## src/rtl/xor_tree_3x35.sv

```systemverilog
// ---------------------------------------------------------------------------
// xor_tree_3x35
//
// Purpose:
//   Folds three packed 35-bit vectors into a single 35-bit word by GF(2)
//   addition (bitwise XOR). This is the summing node of the GF(2^31) PRNG
//   datapath. A two-level combinational XOR tree feeds one output register
//   stage. A valid flag travels alongside the data.
//
// Ports:
//   clk         in   1    rising-edge clock for all state
//   rst_n       in   1    synchronous reset, active low
//   in_valid    in   1    qualifies in_vectors this cycle
//   in_vectors  in   105  vector k at bits [k*35+34 : k*35], vector 0 in LSBs
//   out_xor     out  35   registered XOR of all input vectors
//   out_valid   out  1    out_xor holds the result of a valid input
//
// Handshake:
//   There is no backpressure. An input is accepted on every rising edge
//   where in_valid=1 and rst_n=1. Its result appears on out_xor, with
//   out_valid=1, immediately after that edge, so latency is 1 cycle.
//   When in_valid=0, out_xor keeps its last value and out_valid drops.
// ---------------------------------------------------------------------------
module xor_tree_3x35 #(
  parameter int N_VECTORS = 3,   // tree below is laid out for exactly 3
  parameter int WIDTH     = 35
) (
  input  logic                         clk,
  input  logic                         rst_n,
  input  logic                         in_valid,
  input  logic [N_VECTORS*WIDTH-1:0]   in_vectors,
  output logic [WIDTH-1:0]             out_xor,
  output logic                         out_valid
);

  // Unpack the three operands.
  logic [WIDTH-1:0] vec0;
  logic [WIDTH-1:0] vec1;
  logic [WIDTH-1:0] vec2;

  assign vec0 = in_vectors[0*WIDTH +: WIDTH];
  assign vec1 = in_vectors[1*WIDTH +: WIDTH];
  assign vec2 = in_vectors[2*WIDTH +: WIDTH];

  // Level 1 pairs v0 with v1. The odd leftover, v2, passes through unchanged.
  logic [WIDTH-1:0] lvl1_pair;
  logic [WIDTH-1:0] lvl1_pass;

  assign lvl1_pair = vec0 ^ vec1;
  assign lvl1_pass = vec2;

  // Level 2 is the root of the tree.
  logic [WIDTH-1:0] tree_root;

  assign tree_root = lvl1_pair ^ lvl1_pass;

  // Output register stage.
  logic [WIDTH-1:0] xor_q;
  logic [WIDTH-1:0] xor_d;
  logic             valid_q;
  logic             valid_d;

  // The data register loads only on a valid input. This keeps idle-cycle
  // garbage (including X) on in_vectors out of out_xor.
  always_comb begin
    xor_d   = xor_q;
    valid_d = in_valid;
    if (in_valid) begin
      xor_d = tree_root;
    end
  end

  always_ff @(posedge clk) begin
    if (!rst_n) begin
      xor_q   <= '0;
      valid_q <= 1'b0;
    end else begin
      xor_q   <= xor_d;
      valid_q <= valid_d;
    end
  end

  assign out_xor   = xor_q;
  assign out_valid = valid_q;

endmodule

```

## config.mk

```make
export PLATFORM = asap7
export DESIGN_NAME = xor_tree_3x35
export DESIGN_NICKNAME = d
export VERILOG_FILES = /design/src/rtl/xor_tree_3x35.sv
export SDC_FILE = /design/constraint.sdc
export NUM_CORES = 1
export LEC_CHECK = 0
export BUFFER_PORTS_ARGS = -buffer_cell BUFx2_ASAP7_75t_R
export CORE_AREA = 1 1 9.2 11.5
export CORNER = BC
export CTS_CLUSTER_SIZE = 10
export DETAILED_ROUTE_END_ITERATION = 16
export DIE_AREA = 0 0 10.2 12.5
export PLACE_DENSITY_LB_ADDON = 0.3
export SYNTH_ARGS = -nofsm -noshare
export SYNTH_HDL_FRONTEND = slang
export SYNTH_SLANG_ARGS = --single-unit
```

## constraint.sdc

```tcl
# times in ps, capacitances in fF
create_clock -name clk -period 160 [get_ports clk]
set_clock_uncertainty 15 [all_clocks]
set_input_delay 40 -clock clk [delete_from_list [all_inputs] [get_ports clk]]
set_output_delay 40 -clock clk [all_outputs]
set_load 1 [all_outputs]
```

=== Yosys cells after proc, flatten, opt, wreduce, memory -nomap -nowiden ===
Index checks and enable logic that the tools add are counted.

* Output and inout bits: 36
* Word-level logic and storage cells: 4
* Flip-flop bits (word level): 36
* RAM bits: 0
* Bits in latches: 0
* Memories kept: 0
* Bits in read-only memories: 0
* Input bits: 108

* Bitwise gates (word level): 2
* Equal/unequal tests: 0
* $add $sub $neg: 0
* Shifts and indexed selects: 0
* Div/mod/pow operators: 0
* Multiplexer cells: 0
* $mul: 0
* Reductions and logical operators: 0
* Order comparisons: 0

{| class="wikitable"
|+ Operators with widths
! kind !! count
|-
| 35-bit bitwise XOR || 2
|}

=== Logic depth before layout (Yosys ltp) ===
Gate-level depths: netlist of the first run.

* Word-level depth: 2
* Mapped depth: 6
* Gate-level depth less buffers: 3

=== Worst setup path after synthesis of the first run ===
Ideal clock, no wire load.

* Path kind: input to register
* Start: in in_valid
* End: reg xor_q[10] (netlist: out_xor[10])
* Buffers on the path: 2
* Setup slack: 8.8 ps
* Stages: 5
* Setup time: 15.0 ps
* Arrival time: 121.2 ps
* Required time: 130.0 ps
* Cell sequence: BUFx4f -> INVx2 -> BUFx2 -> AND3x1 -> OR3x1

{| class="wikitable"
|+ RTL lines
! element !! line !! source
|-
| from (decl) || 30 || <nowiki>input logic in_valid,</nowiki>
|-
| to (signal assigned) || 78 || <nowiki>xor_q <= xor_d;</nowiki>
|-
| to (decl) || 58 || <nowiki>logic [WIDTH-1:0] xor_q;</nowiki>
|}

=== Worst setup path after layout of the first run ===
* Start: reg xor_q[32] (netlist: out_xor[32])
* End: out out_xor[32]

{| class="wikitable"
|+ RTL lines
! element !! line !! source
|-
| to (decl) || 32 || <nowiki>output logic [WIDTH-1:0] out_xor,</nowiki>
|}

No word-level cell between the ends.

==> results of run 1 <==
-- worst paths after layout --
path | end | slack [ps] | cells past startpoint | from
setup / recovery | out_xor[32] | 5 | 2 | out_xor[32]
hold reg to reg | out_xor[26] | 46 | 3 | out_xor[26]
setup reg to reg | out_xor[17] | 50 | 4 | out_xor[17]
hold / removal | out_xor[4] | 18 | 4 | in_vectors[4]
-- synthesized netlist by cell type, drive strengths merged --
library cell,instances,area [um^2]
BUF,23,2.35
DFFHQN,36,10.5
AND3,35,3.06
XOR2,35,5.61
AND4,35,3.57
INV,72,3.16
AND2,1,0.0875
OR3,35,3.06
NOR2,35,3.06
NAND3,35,5.61
-- power by group through the flow --
| stage | sequential [mW] | clock [mW] | combinational [mW] |
|---|---|---|---|
| floorplan | 0.398 | 0 | 0.216 |
| global placement | 0.398 | 0 | 0.330 |
| detailed placement | 0.399 | 0 | 0.334 |
| CTS | 0.386 | 0.189 | 0.335 |
| global route | 0.387 | 0.197 | 0.357 |
| finish | 0.385 | 0.184 | 0.341 |
-- tightest hold or removal path: stages --
cell and delay [ps]:
BUFx2 12, INVx1 5, AND4x1 10, OR3x1 17
-- flip-flops by register name, summed over array words and instances, names as in the netlist --
name       count
out_xor       35
out_valid      1
-- kinds of logic (layout without fill, tap and decap cells) --
family                 after synthesis  in the layout  synth area share (%)
AND/OR/NAND/NOR                    176            176                  46.1
buffers and inverters               95            242                  13.8
flip-flops                          36             36                  26.2
XOR/XNOR                            35             35                  14.0
-- per-layer routing --
| layer | part of all wire (%) | wire [um] | track usage [%] | up-vias |
|---|---|---|---|---|
| M1 | - | - | - | 1397 |
| M2 | 31 | 258 | 14.3 | 1601 |
| M3 | 45 | 375 | 16.0 | 202 |
| M4 | 14 | 115 | 4.93 | 83 |
| M5 | 9.4 | 78 | 4.54 | 0 |
| M6 | 0 | 0 | 0 | 0 |
| M7 | 0 | 0 | 0 | - |
-- through the flow --
step	setup WS [ps]	hold WS [ps]	cell area, um^2	total power, mW
2_1_floorplan	8.77	46.0	40.1	0.614
3_3_place_gp	-2.32	45.3	52.2	0.729
3_5_place_dp	-4.84	45.6	52.2	0.733
4_1_cts	2.50	16.9	52.8	0.910
5_1_grt	-0.402	16.5	53.3	0.940
6_report	4.87	17.9	53.3	0.910
-- timing repair --
| item | 4_1_cts | 5_1_grt |
|---|---|---|
| setup buffers | 0 | 4 |
| setup endpoints to repair | 0 | 13 |
| gates resized for setup | 0 | 11 |
-- cell type report --
class	count	area, um^2
clock buffers	8	0.627
fillers	477	30.4
inverters	72	3.16
multi-input cells	211	24.1
flip-flops and latches	36	10.5
well taps	76	2.22
repair buffers	162	12.7
==> impl_metrics.json, run 1 <==
{
  "path_buf_inv": 2,
  "p_leak_nw": 35.7,
  "synth_area_um2": 40.1,
  "maxCapViolations": 0,
  "p_int_mw": 0.637,
  "io_pins": 144,
  "final_core_util_pct": 63.7,
  "cp_slowest_cell": "DFFHQNx1",
  "clk_pin_slew_worst_paths_ps": 24,
  "wirelength_um": 827,
  "placedCellCount": 553,
  "clock-sinks": 36,
  "final_nets": 596,
  "arrival_ps": 100,
  "core_um2": 83.7,
  "layout_commonest_cell": "BUFx2",
  "p_sw_mw": 0.273,
  "min_period_ps": 155,
  "insertion_delay_ps": 37,
  "end_kind": "output port",
  "grt-ovfl-total": 0,
  "crit_type": "register to output port",
  "track_usage_pct": 8.07,
  "finalSetupViolations": 0,
  "rsz0062_at_grt": "yes",
  "cts-root-buf": "BUFx2",
  "drc": 0,
  "dr.pass1.iters": 2,
  "cp_cell_sequence": "INVx1 > BUFx2",
  "period_share_pct": 97.0,
  "slew_headroom_pct": 88.3,
  "postCtsHoldBufs": 0,
  "finalHoldViolations": 0,
  "min_path_type": "input port to register",
  "wl_per_cell_um": 1.46,
  "die_area_um2": 128,
  "startpoint_type": "register",
  "cts_tree": "built",
  "gp_congestion": 0.515,
  "avgSynthCellArea_um2": 0.117,
  "synth_warnings": 1,
  "outcome": "finished, final reports clean",
  "ys_types": 16,
  "grt_first_pass_wirelength_um": 1320,
  "final_cell_mix": "BUFx2 (139), INVx1 (71), DFFHQNx1 (36)",
  "combPwrFrac_pct": 37.4,
  "synth_fp_nets": 450,
  "powerDensity_nw_per_um2": 17100,
  "required_ps": 105,
  "start_util_pct": 47.9,
  "syn_inst": 342,
  "portBuffers": 143,
  "pwr-share-clk_pct": 20.2,
  "ys_seq_area_share_pct": 26.2,
  "cp_max_fo": 2,
  "clockBufferDepth": 2,
  "finalNonFillerCells": 565,
  "fp.dieH_um": 12.5,
  "ys_seq_elements": 36,
  "grt_pass1_vias": 3335,
  "cp_top_family": "flip-flops",
  "drive_gt1_share_pct": 42.3,
  "antenna_left": 0,
  "tightest_slew_ps": 37.4,
  "fmax_mhz": 6450,
  "cp_slowest_stage_delay_ps": 39,
  "cts-buffers-inserted": 5,
  "dp_hpwl_um": 691,
  "slew_viol_final": 0,
  "antennaDiodeCount": 0,
  "vias": 3283,
  "seqPwrFrac_pct": 42.3,
  "rows": 38,
  "drtIter0Drc": 59,
  "fin_tns_setup_ps": 0,
  "chipWidth_um": 10.2,
  "grt_max_degree": 23,
  "switching_share_pct": 30.0,
  "cts.htree.levels": 2,
  "viasPerCell": 5.81,
  "area_growth_pct": 33.0,
  "ir_drop_mv": 4.79
}
Power figures use the tool's default switching activity.
==> inputs of run 2 (changes only) <==
SETUP_SLACK_MARGIN = 40.0   (was not set)
==> run 2 against run 1 <==
Cell count increased by 1.8%; sequential cell count unchanged; critical path type unchanged; non-clock buffer count grew 10; setup slack worse by 1.8 ps; critical endpoint is now out_xor[6]; highest routed layer unchanged; worst hold slack got worse by 0.22 ps.
==> impl_metrics.json, run 2 (synthesized netlist as in run 1, its figures left out) <==
{
  "outcome": "finished, final reports clean",
  "antenna_left": 0,
  "cts-buffers-inserted": 5,
  "start_util_pct": 47.9,
  "viasPerCell": 5.77,
  "placed_cell_area_um2": 52.2,
  "finalSetupViolations": 0,
  "drtIter0Drc": 53,
  "cts-root-buf": "BUFx2",
  "fp.dieH_um": 12.5,
  "cp_max_fo": 2,
  "whs_path_depth": 4,
  "tightest_slew_ps": 61.2,
  "wl_per_cell_um": 1.49,
  "slew_headroom_pct": 80.9,
  "reg2regPathDepth": 5,
  "pre_cts_slack_ps": -5.12,
  "final_cell_mix": "BUFx2 (114), INVx1 (71), BUFx3 (56)",
  "drive_gt1_share_pct": 43.5,
  "seqPwrFrac_pct": 41.2,
  "cts.htree.levels": 2,
  "finalHoldViolations": 0,
  "ir_drop_mv": 5.20,
  "final_nets": 606,
  "area_growth_pct": 36.3,
  "final_core_util_pct": 65.3,
  "slew_viol_final": 0,
  "post-route-worst-setup-slack_ps": 3.12,
  "layout_commonest_cell": "BUFx2",
  "portBuffers": 143,
  "grt_max_degree": 36,
  "wirelength_um": 854,
  "arrival_ps": 102,
  "required_ps": 105,
  "switching_share_pct": 29.9,
  "combPwrFrac_pct": 38.9,
  "gp_congestion": 0.501,
  "p_leak_nw": 37.3,
  "grt-ovfl-total": 0,
  "cts_tree": "built",
  "rsz0062_at_grt": "yes",
  "rows": 38,
  "postCtsHoldBufs": 0,
  "startpoint_type": "register",
  "period_share_pct": 98.1,
  "p_sw_mw": 0.280,
  "clock-sinks": 36,
  "largest_reg_flops": 35,
  "grt_pass1_vias": 3501,
  "hold_ws_ps": 17.7,
  "powerDensity_nw_per_um2": 17100,
  "antennaDiodeCount": 0,
  "pwr-share-clk_pct": 19.9,
  "insertion_delay_ps": 38,
  "vias": 3316,
  "fmax_mhz": 6370,
  "clk_pin_slew_worst_paths_ps": 25,
  "total_power_mw": 0.935,
  "clockBufferDepth": 2,
  "chipWidth_um": 10.2,
  "track_usage_pct": 8.29,
  "die_area_um2": 128,
  "maxCapViolations": 0,
  "min_period_ps": 157,
  "grt_first_pass_wirelength_um": 1360,
  "end_kind": "output port",
  "crit_type": "register to output port",
  "io_pins": 144,
  "dr.pass1.iters": 3,
  "dp_hpwl_um": 698,
  "p_int_mw": 0.655,
  "min_path_type": "input port to register",
  "fillers": 463,
  "core_um2": 83.7,
  "drc": 0,
  "fin_area_um2": 54.6
}
[run 2: final cells by class]
class                   instances  area, um^2  area share (%)
flip-flops and latches         36        10.5            19.2
repair buffers                172        14.0            25.6
inverters                      72        3.22            5.90
multi-input cells             211        24.1            44.1
well taps                      76        2.22            4.06
clock buffers                   8       0.627            1.15
[run 2: power groups by stage]
| stage | Sequential [mW] | Clock (mW) | Combinational [mW] |
|---|---|---|---|
| floorplan | 0.398 | 0 | 0.227 |
| global placement | 0.399 | 0 | 0.331 |
| detailed placement | 0.399 | 0 | 0.336 |
| CTS | 0.386 | 0.188 | 0.359 |
| global route | 0.387 | 0.198 | 0.379 |
| finish | 0.385 | 0.186 | 0.363 |
[run 2: what timing repair did]
item / 4_1_cts / 5_1_grt
pin swaps: 0 / 5
setup buffers: 9 / 6
endpoints found under the setup margin: 36 / 36
gates cloned: 0 / 0
gates resized for setup: 36 / 0
[run 2: critical path, cell delays in order (launching register included)]
cell      delay [ps]
DFFHQNx1          41
INVx1             10
BUFx3             14
[run 2: layer usage]
layer  global-route usage [%]  vias up  wire length [um]
M6                          0        0                 0
M5                       4.94        0                87
M7                          0        -                 0
M2                       13.3     1638               245
M3                       17.7      184               414
M4                       4.76       77               107
M1                          -     1417                 -
[run 2: through the flow]
stage / setup TNS, ps / cells
6_report: 0 / 575
5_1_grt: -8.14 / 575
4_1_cts: 0 / 569
3_5_place_dp: -25.2 / 552
3_3_place_gp: -5.74 / 552
2_1_floorplan: 0 / 342
[run 2: path summary, 6_finish.rpt]
kind	startpoint	endpoint	slack, ps
max	out_xor[6]	out_xor[6]	3
min	in_vectors[26]	out_xor[26]	18
max reg2reg	out_xor[24]	out_xor[24]	40
min reg2reg	out_xor[12]	out_xor[12]	45
==> inputs of run 3 (changes only) <==
CORE_AREA = 1 1 8.5 12.4   (was 1 1 9.2 11.5)
DIE_AREA = 0 0 9.5 13.4   (was 0 0 10.2 12.5)
==> run 3 against run 2 <==
Sequential cell count unchanged; count of clock-buffer cells in the layout is 3 lower; global-route usage barely moved; highest routed layer unchanged; cell area shrank 1.7%; non-clock buffer count decreased by 11; largest cell class unchanged; fmax is essentially flat.
==> impl_metrics.json, run 3 (synthesized netlist as in run 1, its figures left out) <==
{
  "clk_pin_slew_worst_paths_ps": 16,
  "dr_wl_m3_um": 404,
  "grt-ovfl-total": 0,
  "ir_drop_mv": 4.82,
  "area_growth_pct": 34.0,
  "startpoint_type": "register",
  "outcome": "finished, final reports clean",
  "maxCapViolations": 0,
  "grt_first_pass_wirelength_um": 1360,
  "largest_reg_flops": 35,
  "clockBufferDepth": 2,
  "dr_wl_m4_um": 97,
  "slew_headroom_pct": 83.0,
  "fmax_mhz": 6380,
  "powerDensity_nw_per_um2": 17100,
  "drc": 0,
  "antennaDiodeCount": 0,
  "viasPerCell": 5.81,
  "period_share_pct": 98.0,
  "total_power_mw": 0.921,
  "wirelength_um": 853,
  "drtIter0Drc": 39,
  "fin_tns_setup_ps": 0,
  "p_leak_nw": 36.4,
  "fin_area_um2": 53.7,
  "placedCellCount": 555,
  "dr.pass1.iters": 3,
  "track_usage_pct": 8.31,
  "dp_hpwl_um": 689,
  "finalHoldViolations": 0,
  "rsz0062_at_grt": "yes",
  "core_um2": 82.5,
  "tightest_slew_ps": 54.4,
  "grt_max_degree": 36,
  "grt_pass1_vias": 3410,
  "start_util_pct": 48.6,
  "placed_cell_area_um2": 52.0,
  "finalNonFillerCells": 567,
  "clock-sinks": 36,
  "fp.dieH_um": 13.4,
  "drive_gt1_share_pct": 41.9,
  "io_pins": 144,
  "min_period_ps": 157,
  "gp_congestion": 0.528,
  "cts-root-buf": "BUFx4",
  "drt-m2-wl_um": 251,
  "portBuffers": 143,
  "layout_commonest_cell": "BUFx2",
  "cp_max_fo": 2,
  "cts.htree.levels": 2,
  "insertion_delay_ps": 40,
  "cts_tree": "built",
  "cts-buffers-inserted": 5,
  "required_ps": 105,
  "antenna_left": 0,
  "chipWidth_um": 9.50,
  "wl_per_cell_um": 1.50,
  "fillers": 495,
  "die_area_um2": 127,
  "postCtsHoldBufs": 0,
  "slew_viol_final": 0,
  "finalSetupViolations": 0,
  "min_path_type": "input port to register",
  "crit_type": "register to output port",
  "arrival_ps": 102,
  "final_core_util_pct": 65.1,
  "rows": 41,
  "end_kind": "output port",
  "vias": 3297,
  "final_cell_mix": "BUFx2 (107), INVx1 (71), BUFx3 (45)",
  "final_nets": 595
}
[run 3: final cells by class]
type	instances	area, um^2	share of cell area, %
Inverter	72	3.22	6.00
Multi-Input combinational cell	211	24.1	44.8
Clock buffer	5	0.510	0.950
Sequential cell	36	10.5	19.5
Tap cell	82	2.39	4.45
Timing Repair Buffer	161	13.0	24.2
[run 3: per-layer routing]
metal / vias up / GRT usage (%) / share of wire, %
M7: - / 0 / 0
M5: 0 / 6.42 / 12
M2: 1617 / 13.9 / 29
M6: 0 / 0 / 0
M1: 1392 / - / -
M3: 200 / 16.6 / 47
M4: 88 / 4.12 / 11
[run 3: worst paths after layout]
check | cells past startpoint | start | to | slack [ps]
worst min-delay path | 4 | in_vectors[25] | out_xor[25] | 16
worst max register to register | 5 | out_xor[23] | out_xor[23] | 42
worst max-delay path | 2 | out_xor[19] | out_xor[19] | 3
worst min register to register | 3 | out_xor[11] | out_xor[11] | 45
[run 3: repair_timing]
action,in CTS,in global routing
setup endpoints to repair,36,39
resized for setup,36,1
setup buffers,5,2
pin swaps,0,1
[run 3: power breakdown]
group | internal (mW) | switching (mW)
registers | 0.379 | 0.00786
logic | 0.195 | 0.156
clock network | 0.0754 | 0.107
total | 0.650 | 0.271
[run 3: worst max-delay path, stage by stage (launching register included)]
cell,delay (ps)
DFFHQNx1,38
INVx1,9
BUFx3,14
[run 3: metrics by stage]
stage / hold WS, ps / setup WS [ps]
after floorplan: 44.8 / 12.8
after global placement: 43.5 / -4.87
after detailed placement: 43.8 / -7.62
after CTS: 15.7 / 2.47
after global routing: 15.3 / -2.02
final: 16.5 / 3.22
